[config.mk]
export PLATFORM = asap7
export DESIGN_NAME = rob_param_flat
export DESIGN_NICKNAME = d
export VERILOG_FILES = /design/src/rtl/rob_if.sv /design/src/rtl/rob_param.sv /design/src/flat_wrapper.sv
export SDC_FILE = /design/constraint.sdc
export NUM_CORES = 1
export LEC_CHECK = 0
export BUFFER_PORTS_ARGS = -buffer_cell BUFx2_ASAP7_75t_R
export CAP_MARGIN = 40
export CORE_MARGIN = 3
export CORE_UTILIZATION = 50
export CORNER = BC
export CTS_CLUSTER_SIZE = 12
export DETAILED_ROUTE_END_ITERATION = 7
export GPL_TIMING_DRIVEN = 0
export HOLD_SLACK_MARGIN = 2.0
export MAX_ROUTING_LAYER = M5
export PLACE_DENSITY = 0.7
export SLEW_MARGIN = 20
export SYNTH_ARGS = -nofsm -noshare
export SYNTH_HDL_FRONTEND = slang
export SYNTH_SLANG_ARGS = --single-unit
[constraint.sdc]
# times in ps, capacitances in fF
create_clock -name clk -period 350 [get_ports clk]
set_input_delay 70 -clock clk [delete_from_list [all_inputs] [get_ports clk]]
set_output_delay 70 -clock clk [all_outputs]
set_load 1 [all_outputs]
[src/rtl/rob_if.sv]
// Reorder-buffer bus bundle: dispatch allocation, completion broadcast,
// retirement and flush signals. The master side is dispatch/execute, the
// slave side is the reorder buffer itself.
interface rob_if #(
  parameter int XLEN    = 32,
  parameter int REG_W   = 5,
  parameter int NUM_CDB = 2,
  parameter int TAG_W   = 3
);
  logic                     alloc_valid;
  logic                     alloc_ready;
  logic [REG_W-1:0]         alloc_rd;
  logic                     alloc_is_branch;
  logic [TAG_W-1:0]         alloc_tag;

  logic [NUM_CDB-1:0]       cdb_valid;
  logic [NUM_CDB*TAG_W-1:0] cdb_tag;
  logic [NUM_CDB*XLEN-1:0]  cdb_value;
  logic [NUM_CDB-1:0]       cdb_exc;

  logic                     commit_valid;
  logic                     commit_wb;
  logic [REG_W-1:0]         commit_rd;
  logic [XLEN-1:0]          commit_data;
  logic [TAG_W-1:0]         commit_tag;

  logic                     flush;
  logic [XLEN-1:0]          flush_pc;

  logic [TAG_W:0]           count;
  logic                     empty;
  logic                     full;

  modport master (
    output alloc_valid, alloc_rd, alloc_is_branch,
    output cdb_valid, cdb_tag, cdb_value, cdb_exc,
    input  alloc_ready, alloc_tag,
    input  commit_valid, commit_wb, commit_rd, commit_data, commit_tag,
    input  flush, flush_pc, count, empty, full
  );

  modport slave (
    input  alloc_valid, alloc_rd, alloc_is_branch,
    input  cdb_valid, cdb_tag, cdb_value, cdb_exc,
    output alloc_ready, alloc_tag,
    output commit_valid, commit_wb, commit_rd, commit_data, commit_tag,
    output flush, flush_pc, count, empty, full
  );
endinterface

[src/rtl/rob_param.sv]
// Parametrised reorder buffer: allocates tags in program order, absorbs
// results from NUM_CDB completion buses and retires strictly in order, one
// entry per cycle. An excepting/mispredicted head flushes everything and
// publishes the redirect PC carried in that entry's value field.
module rob_param #(
  parameter int DEPTH   = 8,
  parameter int XLEN    = 32,
  parameter int REG_W   = 5,
  parameter int NUM_CDB = 2
) (
  input logic  clk,
  input logic  rst_n,
  rob_if.slave bus
);
  localparam int TAG_W = $clog2(DEPTH);

  logic [DEPTH-1:0] ent_valid;
  logic [DEPTH-1:0] ent_done;
  logic [DEPTH-1:0] ent_exc;
  logic [DEPTH-1:0] ent_branch;
  logic [REG_W-1:0] ent_rd    [DEPTH];
  logic [XLEN-1:0]  ent_value [DEPTH];

  logic [TAG_W-1:0] head;
  logic [TAG_W-1:0] tail;
  logic [TAG_W:0]   occupied;

  logic             full_int;
  logic             alloc_fire;
  logic             commit_fire;
  logic             flush_fire;

  logic [TAG_W-1:0] cdb_tag_arr [NUM_CDB];
  logic [XLEN-1:0]  cdb_val_arr [NUM_CDB];

  logic             commit_valid_q;
  logic             commit_wb_q;
  logic [REG_W-1:0] commit_rd_q;
  logic [XLEN-1:0]  commit_data_q;
  logic [TAG_W-1:0] commit_tag_q;
  logic             flush_q;
  logic [XLEN-1:0]  flush_pc_q;

  // Full/empty come from the occupancy counter; pointers alone are ambiguous.
  assign full_int        = (occupied == (TAG_W+1)'(DEPTH));
  assign alloc_fire      = bus.alloc_valid && !full_int;
  assign commit_fire     = ent_valid[head] && ent_done[head] && !ent_exc[head];
  assign flush_fire      = ent_valid[head] && ent_done[head] &&  ent_exc[head];

  assign bus.alloc_ready  = !full_int;
  assign bus.alloc_tag    = tail;
  assign bus.count        = occupied;
  assign bus.empty        = (occupied == '0);
  assign bus.full         = full_int;
  assign bus.commit_valid = commit_valid_q;
  assign bus.commit_wb    = commit_wb_q;
  assign bus.commit_rd    = commit_rd_q;
  assign bus.commit_data  = commit_data_q;
  assign bus.commit_tag   = commit_tag_q;
  assign bus.flush        = flush_q;
  assign bus.flush_pc     = flush_pc_q;

  // Unpack the flat completion buses into per-port tag/value arrays.
  always_comb begin
    for (int i = 0; i < NUM_CDB; i++) begin
      cdb_tag_arr[i] = bus.cdb_tag[i*TAG_W +: TAG_W];
      cdb_val_arr[i] = bus.cdb_value[i*XLEN +: XLEN];
    end
  end

  // Entry table, pointers and registered commit/flush outputs; a flush
  // overrides any allocation or completion arriving in the same cycle.
  always_ff @(posedge clk or negedge rst_n) begin
    if (!rst_n) begin
      ent_valid      <= '0;
      ent_done       <= '0;
      ent_exc        <= '0;
      ent_branch     <= '0;
      for (int e = 0; e < DEPTH; e++) begin
        ent_rd[e]    <= '0;
        ent_value[e] <= '0;
      end
      head           <= '0;
      tail           <= '0;
      occupied       <= '0;
      commit_valid_q <= 1'b0;
      commit_wb_q    <= 1'b0;
      commit_rd_q    <= '0;
      commit_data_q  <= '0;
      commit_tag_q   <= '0;
      flush_q        <= 1'b0;
      flush_pc_q     <= '0;
    end else if (flush_fire) begin
      ent_valid      <= '0;
      ent_done       <= '0;
      ent_exc        <= '0;
      head           <= '0;
      tail           <= '0;
      occupied       <= '0;
      commit_valid_q <= 1'b0;
      flush_q        <= 1'b1;
      flush_pc_q     <= ent_value[head];
    end else begin
      flush_q        <= 1'b0;
      commit_valid_q <= 1'b0;

      if (alloc_fire) begin
        ent_valid[tail]  <= 1'b1;
        ent_done[tail]   <= 1'b0;
        ent_exc[tail]    <= 1'b0;
        ent_branch[tail] <= bus.alloc_is_branch;
        ent_rd[tail]     <= bus.alloc_rd;
        tail             <= tail + TAG_W'(1);
      end

      for (int i = 0; i < NUM_CDB; i++) begin
        if (bus.cdb_valid[i] && ent_valid[cdb_tag_arr[i]]) begin
          ent_done[cdb_tag_arr[i]]  <= 1'b1;
          ent_exc[cdb_tag_arr[i]]   <= bus.cdb_exc[i];
          ent_value[cdb_tag_arr[i]] <= cdb_val_arr[i];
        end
      end

      if (commit_fire) begin
        commit_valid_q  <= 1'b1;
        commit_wb_q     <= !ent_branch[head];
        commit_rd_q     <= ent_rd[head];
        commit_data_q   <= ent_value[head];
        commit_tag_q    <= head;
        ent_valid[head] <= 1'b0;
        ent_done[head]  <= 1'b0;
        head            <= head + TAG_W'(1);
      end

      occupied <= occupied + (TAG_W+1)'(alloc_fire) - (TAG_W+1)'(commit_fire);
    end
  end
endmodule
[src/flat_wrapper.sv]
// flat-port wrapper written by rule: the top's interface ports become plain ports
module rob_param_flat 
#(
  parameter int DEPTH   = 8,
  parameter int XLEN    = 32,
  parameter int REG_W   = 5,
  parameter int NUM_CDB = 2
)
  (clk, rst_n, bus_alloc_valid, bus_alloc_rd, bus_alloc_is_branch, bus_cdb_valid, bus_cdb_tag, bus_cdb_value, bus_cdb_exc, bus_alloc_ready, bus_alloc_tag, bus_commit_valid, bus_commit_wb, bus_commit_rd, bus_commit_data, bus_commit_tag, bus_flush, bus_flush_pc, bus_count, bus_empty, bus_full);
  rob_if #(.XLEN(XLEN), .REG_W(REG_W), .NUM_CDB(NUM_CDB)) bus_i ();
  input logic clk;
  input logic rst_n;
  input wire logic [$bits(bus_i.alloc_valid)-1:0] bus_alloc_valid;
  input wire logic [$bits(bus_i.alloc_rd)-1:0] bus_alloc_rd;
  input wire logic [$bits(bus_i.alloc_is_branch)-1:0] bus_alloc_is_branch;
  input wire logic [$bits(bus_i.cdb_valid)-1:0] bus_cdb_valid;
  input wire logic [$bits(bus_i.cdb_tag)-1:0] bus_cdb_tag;
  input wire logic [$bits(bus_i.cdb_value)-1:0] bus_cdb_value;
  input wire logic [$bits(bus_i.cdb_exc)-1:0] bus_cdb_exc;
  output wire logic [$bits(bus_i.alloc_ready)-1:0] bus_alloc_ready;
  output wire logic [$bits(bus_i.alloc_tag)-1:0] bus_alloc_tag;
  output wire logic [$bits(bus_i.commit_valid)-1:0] bus_commit_valid;
  output wire logic [$bits(bus_i.commit_wb)-1:0] bus_commit_wb;
  output wire logic [$bits(bus_i.commit_rd)-1:0] bus_commit_rd;
  output wire logic [$bits(bus_i.commit_data)-1:0] bus_commit_data;
  output wire logic [$bits(bus_i.commit_tag)-1:0] bus_commit_tag;
  output wire logic [$bits(bus_i.flush)-1:0] bus_flush;
  output wire logic [$bits(bus_i.flush_pc)-1:0] bus_flush_pc;
  output wire logic [$bits(bus_i.count)-1:0] bus_count;
  output wire logic [$bits(bus_i.empty)-1:0] bus_empty;
  output wire logic [$bits(bus_i.full)-1:0] bus_full;
  assign bus_i.alloc_valid = bus_alloc_valid;
  assign bus_i.alloc_rd = bus_alloc_rd;
  assign bus_i.alloc_is_branch = bus_alloc_is_branch;
  assign bus_i.cdb_valid = bus_cdb_valid;
  assign bus_i.cdb_tag = bus_cdb_tag;
  assign bus_i.cdb_value = bus_cdb_value;
  assign bus_i.cdb_exc = bus_cdb_exc;
  assign bus_alloc_ready = bus_i.alloc_ready;
  assign bus_alloc_tag = bus_i.alloc_tag;
  assign bus_commit_valid = bus_i.commit_valid;
  assign bus_commit_wb = bus_i.commit_wb;
  assign bus_commit_rd = bus_i.commit_rd;
  assign bus_commit_data = bus_i.commit_data;
  assign bus_commit_tag = bus_i.commit_tag;
  assign bus_flush = bus_i.flush;
  assign bus_flush_pc = bus_i.flush_pc;
  assign bus_count = bus_i.count;
  assign bus_empty = bus_i.empty;
  assign bus_full = bus_i.full;
  rob_param #(.DEPTH(DEPTH), .XLEN(XLEN), .REG_W(REG_W), .NUM_CDB(NUM_CDB)) u_core (.clk(clk), .rst_n(rst_n), .bus(bus_i));
endmodule
==> results.cfg, run 1 <==
[run_status]
outcome = complete, no violations

[route]
wl_per_cell_um = 3.19
drt_wl_total_um = 11000
wl_m2_um = 3800
dr.max_layer_used = M5
drc = 0
dr_wl_m4_um = 1860
antenna_left = 0
drt_iter0_drc = 800
via_per_inst = 8.24
dr.pass1.iters = 5
vias = 28300
wl_m3_um = 4890

[placed_design]
io_buffers = 161
pre_cts_ws_ps = 0.814
dp_hpwl_um = 7840
placed_cell_area_um2 = 392
place_congestion = 0.701

[critical_path]
cp.arrival_ps = 399
path_class = register to register
crit_required_ps = 409
cpMaxStageDelayCell = DFFASRHQNx1
crit_family = buffers and inverters
worstPathCellList = BUFx2 > OA211x2 > OR3x1 > AND2x2 > AO21x1 > BUFx6f > INVx4 > BUFx6f > BUFx3 > AND2x2 > FAx1 > XNOR2x2 > AND2x2
cpPeakStageDelay_ps = 43
path_buf_inv = 5
critPathMaxFanout = 10
crit_top_cell = AND2x2
endpoint_kind = register
worstSetupStartpointType = register

[flow_run]
max_cap_viol_count = 0

[pwr]
leakagePower_uw = 0.222
finalPower_uw = 10700
ir_drop_mv = 10.1
p_per_area_nw_per_um2 = 26400

[final_layout]
area_delta_synth_final_pct = 14.4
layout-drive-gt1-share_pct = 36.3
diodes = 0
fin_nets = 3276
design_area_um2 = 405
fillCellCount = 3721
fin_util_pct = 58.2

[logic_synthesis]
synth_compound_area_share_pct = 26.9
netlist_instances = 2572
synth.avg_cell_area_um2 = 0.138
yosysWarnings = 1
synth_seq_area_share_pct = 44.2
synth-async-reset-ratio_pct = 100
synth.largest_area_cell = DFFASRHQNx1
synth_common_cells = AO21x1 (471), DFFASRHQNx1 (413), NAND2x1 (291)
yosys.area.top_type_share_pct = 44.2
synth_comb_area_leader = compound AO/OA/AOI/OAI gates
synth_area_leaders = DFFASRHQNx1 (44%), AO21x1 (12%), OA21x2 (8.0%)
synthAdderAreaFrac_pct = 0.0577
synth-xor-area-share_pct = 0.227
yosys.area_share.simple_pct = 21.8
yosys.cell_count.top_type = AO21x1
yosys_register_bits = 413
synth_ff_type = DFFASRHQNx1
synth.cell_area_um2 = 354
ys_types = 37

[die]
die-area_um2 = 1060
initial_core_util_pct = 50.9
coreArea_um2 = 696
placementRows = 97
die_w_um = 32.6
die_y_um = 32.6
pin_count = 168

[timing]
fin_crit_ps = 339
finClkSkew_ps = 8.06
tightest_slew_ps = 233
slew_headroom_pct = 27.2
rsz0062_at_grt = false
finalSetupViolations = 0
slew_viol_final = 0
hold_viol_final = 0
setup_ws_ps = 10.7
post-route-period-util_pct = 96.9
finalSetupTns_ps = 0
fmax_ghz = 2.95

[global_route]
grt-ovfl-total = 0
grt_max_degree = 103
grt_pass1_vias = 24300
grt.total_usage_pct = 15.4
grt_pass1_wl_um = 15600

[clock_network]
cts_tree = done
cts.clk_slew.worst_paths_ps = 9
numClockSinks = 413
htree_levels = 2
clk_latency_ps = 75
cts_max_path_buffers = 3
cts-buffers-inserted = 40
root_buffer = BUFx8
cts_setup_buffers = 0

[min_path]
min_path_type = primary input to asynchronous set/reset pin
## layout by cell type, fill, tap and decap left out, types with 2 or more instances in the layout
cell,Yosys,final
NOR3x1,2,2
BUFx8,0,6
OA22x2,61,61
XNOR2x2,4,4
OA222x2,14,14
BUFx6f,33,33
INVx2,3,3
OA211x2,86,86
OA21x2,277,277
INVx1,115,115
BUFx3,32,32
NAND2x1,291,291
OR3x1,17,17
OR5x1,4,4
BUFx16f,0,40
TIEHIx1,1,413
NOR2x1,114,114
AO22x1,2,2
AND2x2,267,267
OR4x1,9,9
OAI21x1,12,12
BUFx2,150,311
AND4x1,8,8
DFFASRHQNx1,413,413
AO21x1,471,471
OR2x2,17,17
AOI211x1,2,2
AND5x1,5,5
AOI21x1,11,11
AO221x1,3,3
AND3x1,140,140
INVx8,0,2
## report_power, final
part | switching, uW | internal, uW
logic | 2400 | 2790
registers | 627 | 3160
clock network | 716 | 1010
total | 3750 | 6960
## layout make-up
type,count,area [um^2],share of cell area (%)
clock inverters,3,0.394,0.0972
well taps,243,7.09,1.75
repair buffers,166,13.2,3.26
inverters,119,5.29,1.31
tie cells,413,18.1,4.46
flip-flops and latches,413,157,38.7
multi-input cells,1823,173,42.8
plain buffers,216,18.7,4.61
clock buffers,41,12.4,3.07
## sequential cells by signal, summed over array words and instances, names as in the netlist
| signal | count |
|---|---|
| u_core.bus.alloc_tag | 3 |
| u_core.bus.commit_data | 32 |
| u_core.bus.commit_rd | 5 |
| u_core.bus.commit_tag | 3 |
| u_core.bus.commit_valid | 1 |
| u_core.bus.commit_wb | 1 |
| u_core.bus.count | 4 |
| u_core.bus.flush | 1 |
| u_core.bus.flush_pc | 32 |
| u_core.ent_branch | 8 |
| u_core.ent_done | 8 |
| u_core.ent_exc | 8 |
| u_core.ent_rd | 40 |
| u_core.ent_valid | 8 |
| u_core.ent_value | 256 |
| u_core.head | 3 |
## kinds of logic (layout without fill, tap and decap cells)
family,after synthesis,after routing
xor+xnor,5,5
compound gates,942,942
buf+inv,335,545
flops,413,413
fa+ha+maj,1,1
other cells,1,413
simple gates,875,875
## repair_timing
action	CTS	global route
hold buffers	0	1
hold endpoints to repair	0	2
resized for setup	0	0
## path summary, 6_finish.rpt
| kind | start | end | slack [ps] | depth (start not counted) |
|---|---|---|---|---|
| max | u_core.head[0] | u_core.bus.count[2] | 11 | 13 |
| min | rst_n | u_core.bus.count[1] | 10 | 2 |
| max reg2reg | u_core.head[0] | u_core.bus.count[2] | 11 | 13 |
| min reg2reg | u_core.ent_branch[4] | u_core.ent_branch[4] | 40 | 1 |
| max in group asynchronous | rst_n | u_core.ent_value[180] | 158 | 4 |
| min in group clk | bus_alloc_rd[4] | u_core.ent_rd[4] | 18 | 2 |
## routing by layer
metal / track usage [%] / up-vias
M1: - / 9571
M3: 22.2 / 2697
M6: - / 0
M5: 2.78 / 0
M2: 28.0 / 15800
M4: 5.05 / 303
M7: - / -
## worst reg2reg max path: stages (launching register included)
cell and delay, ps:
DFFASRHQNx1 43, BUFx2 28, OA211x2 39, OR3x1 28, AND2x2 22, AO21x1 19, BUFx6f 17, INVx4 14
BUFx6f 20, BUFx3 22, AND2x2 20, FAx1 15, XNOR2x2 23, AND2x2 14
## through the flow
step | hold slack (ps) | instances
floorplan | 36.4 | 2984
global placement | 38.3 | 3388
detailed placement | 39.0 | 3392
CTS | 2.85 | 3436
global route | 12.1 | 3437
finish | 10.1 | 3437
(Power assumes the default switching activity.)
==> run 2, diff against run 1 <==
Settings changed: CORE_ASPECT_RATIO set to 0.6, SETUP_SLACK_MARGIN set to 10.0.
==> results.cfg, run 2 (synthesis gave the netlist of run 1 again) <==
[die]
die-area_um2 = 1070
coreArea_um2 = 694
pin_count = 168
die_y_um = 26.6
die_w_um = 40.3
placementRows = 75
initial_core_util_pct = 51.0

[critical_path]
endpoint_kind = register
cp.arrival_ps = 385
crit_required_ps = 409
worstSetupStartpointType = register
path_class = register to register
reg2reg_slack_ps = 24
critPathMaxFanout = 10

[global_route]
grt.total_usage_pct = 16.0
grt-ovfl-total = 0
grt_pass1_vias = 24500
grt_pass1_wl_um = 16100
grt_max_degree = 107

[final_layout]
diodes = 0
layout_common_cells = AO21x1 (471), DFFASRHQNx1 (413), TIEHIx1 (413), BUFx2 (310), NAND2x1 (291)
fin_nets = 3278
top_register = u_core.ent_value
layout-drive-gt1-share_pct = 36.4
fin_util_pct = 58.1
fillCellCount = 3683
final_common_cell = AO21x1
reg.largest.list = u_core.ent_value (256), u_core.ent_rd (40)
largest_reg_flops = 256
area_delta_synth_final_pct = 14.1

[clock_network]
cts_tree = done
numClockSinks = 413
cts_max_path_buffers = 3
cts.clk_slew.worst_paths_ps = 9
root_buffer = BUFx8
htree_levels = 2
clk_latency_ps = 76
cts-buffers-inserted = 40

[placed_design]
place_congestion = 0.697
io_buffers = 161
dp_hpwl_um = 8300

[timing]
tightest_slew_ps = 236
post-route-period-util_pct = 93.1
finalSetupViolations = 0
finalSetupTns_ps = 0
fin_crit_ps = 326
rsz0062_at_grt = false
finClkSkew_ps = 7.96
hold_viol_final = 0
slew_viol_final = 0
slew_headroom_pct = 26.1
fmax_ghz = 3.07

[run_status]
outcome = complete, no violations

[route]
dr.pass1.iters = 4
antenna_left = 0
via_per_inst = 8.51
wl_per_cell_um = 3.38
drc = 0
drt_iter0_drc = 724
vias = 28800
drt_wl_total_um = 11400

[pwr]
p_per_area_nw_per_um2 = 26700
finalPower_uw = 10800
ir_drop_mv = 8.15
leakagePower_uw = 0.222

[min_path]
min_path_type = primary input to asynchronous set/reset pin

[flow_run]
max_cap_viol_count = 0
==> run 2: cell types whose count changed in the layout (fill, tap and decap cells not counted), sizes merged <==
cell	change
BUF	+2
==> run 2: report_power, final <==
group          switching [uW]  internal [uW]
Sequential                630           3160
Clock                     721           1010
Combinational            2480           2790
Total                    3830           6960
==> run 2: stage by stage <==
| stage | instance area, um^2 | instances | worst slack [ps] | hold slack [ps] |
|---|---|---|---|---|
| final | 404 | 3384 | 24.0 | 14.8 |
| after CTS | 403 | 3382 | 12.2 | 11.3 |
| after global routing | 404 | 3384 | 16.0 | 12.1 |
| after global placement | 389 | 3333 | -311 | 38.9 |
| after detailed placement | 391 | 3337 | -9.45 | 39.2 |
| after floorplan | 372 | 2984 | 45.1 | 36.4 |
==> run 2: path summary, 6_finish.rpt <==
path	from	to	cells after the start
max in group asynchronous	rst_n	u_core.bus.commit_data[15]	5
min in group clk	bus_alloc_rd[3]	u_core.ent_rd[18]	2
worst min-delay path	rst_n	u_core.ent_value[184]	2
worst max register to register	u_core.head[1]	u_core.bus.count[2]	14
worst max-delay path	u_core.head[1]	u_core.bus.count[2]	14
worst min register to register	u_core.ent_branch[4]	u_core.ent_branch[4]	1
==> run 2: worst max-delay path: stages, from the launching register on <==
cell and delay, ps:
DFFASRHQNx1 42, BUFx6f 19, BUFx6f 18, NAND2x1 8, OA211x2 29, OR3x1 24, AND2x2 19, AO21x1 19
BUFx6f 16, INVx4 13, XNOR2x2 29, NAND2x1 13, FAx1 19, XNOR2x2 23, AND2x2 14
==> run 2: per-layer routing <==
metal | global-route usage [%] | vias up | wire length [um] | part of all wire (%)
M1 | - | 9575 | - | -
M2 | 30.1 | 15700 | 3990 | 35
M3 | 21.0 | 3275 | 4640 | 40
M4 | 7.48 | 305 | 2470 | 22
M5 | 2.45 | 0 | 355 | 3.1
M6 | - | 0 | 0 | 0
M7 | - | - | 0 | 0
==> run 2: layout make-up <==
type                       count  area [um^2]  share of cell area, %
tap                          188         5.48                   1.36
buffer                       215         18.6                   4.60
tie                          413         18.1                   4.47
clock inverter                 3        0.394                 0.0975
clock buffer                  41         12.4                   3.08
timing repair buffer         169         13.5                   3.35
inverter                     119         5.29                   1.31
multi-input combinational   1823          173                   42.9
sequential                   413          157                   38.8
==> run 2: what timing repair did <==
action | 4_1_cts | 5_1_grt
gates resized for setup | 0 | 1
endpoints found under the hold margin | 1 | 0
setup buffers | 0 | 3
endpoints found under the setup margin | 0 | 24
hold buffers | 1 | 0
==> run 3, diff against run 2 <==
Settings changed: GPL_TIMING_DRIVEN 0 to not set, REMOVE_ABC_BUFFERS set to 1.
==> results.cfg, run 3 (synthesis gave the netlist of run 1 again) <==
[die]
die-area_um2 = 1070
coreArea_um2 = 694
die_y_um = 26.6
placementRows = 75
pin_count = 168
initial_core_util_pct = 51.0
die_w_um = 40.3

[final_layout]
diodes = 0
seqCellArea_um2 = 157
fin_nets = 3150
design_area_um2 = 393
final_common_cell = AO21x1
fillCellCount = 3552
layout-drive-gt1-share_pct = 33.9
layout_common_cells = AO21x1 (464), DFFASRHQNx1 (413), TIEHIx1 (413), NAND2x1 (291), OA21x2 (277)
area_delta_synth_final_pct = 11.0
reg.largest.list = u_core.ent_value (256), u_core.ent_rd (40)
top_register = u_core.ent_value
multi_input_area_um2 = 173
largest_reg_flops = 256

[pwr]
ir_drop_mv = 7.10
p_per_area_nw_per_um2 = 26500
p_comb_share_pct = 47.3
switching_share_pct = 34.1
intPower_uw = 6870
leakagePower_uw = 0.211
p_seq_share_pct = 36.4
power_switching_uw = 3560
p_clk_share_pct = 16.4

[clock_network]
clk_latency_ps = 73
cts_resized = 0
cts_setup_buffers = 0
cts.clk_slew.worst_paths_ps = 10
cts_tree = done
htree_levels = 2
hold_buffers = 0
numClockSinks = 413
root_buffer = BUFx8
cts-buffers-inserted = 40
cts_max_path_buffers = 3

[critical_path]
endpoint_kind = register
path_buf_inv = 4
path_class = register to register
crit_top_cell = OR3x1
crit_family = simple AND/OR/NAND/NOR gates
critPathMaxFanout = 26
cp.arrival_ps = 385
crit_required_ps = 407
cpMaxStageDelayCell = DFFASRHQNx1
cpPeakStageDelay_ps = 46
worstSetupStartpointType = register
worstPathCellList = BUFx6f > OR3x1 > OA211x2 > OR3x1 > AO21x1 > INVx4 > BUFx6f > BUFx3 > NOR2x1 > OR3x1 > AOI21x1

[timing]
slew_headroom_pct = 37.5
tightest_slew_ps = 200
finClkSkew_ps = 6.90
fmax_ghz = 3.05
slew_viol_final = 0
hold_viol_final = 0
post-route-period-util_pct = 93.7
setup_ws_ps = 21.9
finalSetupViolations = 0
fin_crit_ps = 328
rsz0062_at_grt = false

[global_route]
grt_pass1_wl_um = 14400
grt_max_degree = 81
grt-ovfl-total = 0
grt_pass1_vias = 23700
grt_busiest_layer = M2
grtUsagem3_pct = 19.2
grt.total_usage_pct = 13.8
m4_usage_pct = 3.96
use_m2_pct = 26.6

[placed_design]
placed_cell_area_um2 = 381
place_congestion = 0.677
io_buffers = 167
pre_cts_ws_ps = 28.9
dp_hpwl_um = 6470

[min_path]
min_path_type = primary input to asynchronous set/reset pin

[route]
wl_per_cell_um = 3.01
dr.pass1.iters = 4
via_per_inst = 8.38
drt_iter0_drc = 768
vias = 27300
drt_wl_total_um = 9790
drc = 0
antenna_left = 0

[run_status]
outcome = complete, no violations

[flow_run]
max_cap_viol_count = 0
run 3: cell count changes in the layout (fill, tap and decap cells not counted), sizes merged:
cell and change:
INV -2, BUF -128
run 3: worst register-to-register path, stage delays in order, from the launching register on:
cell	delay (ps)
DFFASRHQNx1	46
BUFx6f	23
OR3x1	40
OA211x2	28
OR3x1	27
AO21x1	28
INVx4	10
BUFx6f	20
BUFx3	36
NOR2x1	21
OR3x1	24
AOI21x1	9
run 3: power groups by stage:
stage | Clock (uW) | Combinational (uW) | Sequential, uW
6_report | 1710 | 4930 | 3790
5_1_grt | 1770 | 5140 | 3840
4_1_cts | 1710 | 4920 | 3790
3_5_place_dp | 0 | 4900 | 3810
3_3_place_gp | 0 | 4850 | 3800
2_1_floorplan | 0 | 3970 | 3800
run 3: cell type report:
| type | instances | share of cell area [%] |
|---|---|---|
| multi-input combinational | 1823 | 44.1 |
| inverter | 119 | 1.35 |
| clock inverter | 1 | 0.0260 |
| tap | 188 | 1.39 |
| sequential | 413 | 39.8 |
| timing repair buffer | 256 | 5.51 |
| tie | 413 | 4.60 |
| clock buffer | 41 | 3.16 |
run 3: stage by stage:
stage	TNS (ps)	util (%)	total power [uW]	hold WS, ps	std cells
finish	0	56.6	10400	8.60	3254
global route	0	56.6	10700	4.63	3254
CTS	0	56.6	10400	2.65	3254
detailed placement	0	54.8	8710	38.9	3212
global placement	0	54.8	8650	37.4	3212
floorplan	-144314	-	7770	36.3	2768
run 3: path summary, 6_finish.rpt:
| path | start | end | slack, ps | cells after the start |
|---|---|---|---|---|
| worst max-delay path | u_core.head[1] | u_core.bus.count[3] | 22 | 11 |
| worst min-delay path | rst_n | u_core.ent_value[52] | 9 | 1 |
| worst max register to register | u_core.head[1] | u_core.bus.count[3] | 22 | 11 |
| worst min register to register | u_core.ent_branch[4] | u_core.ent_branch[4] | 40 | 1 |
| max in group asynchronous | rst_n | u_core.ent_value[163] | 244 | 2 |
| min in group clk | bus_alloc_rd[4] | u_core.ent_rd[29] | 18 | 2 |
run 3: metal layers:
metal  wire length, um  vias up
M7                   0        -
M6                   0        0
M5                 348        0
M4                1700      270
M3                4240     2630
M2                3510    15100
M1                   -     9317
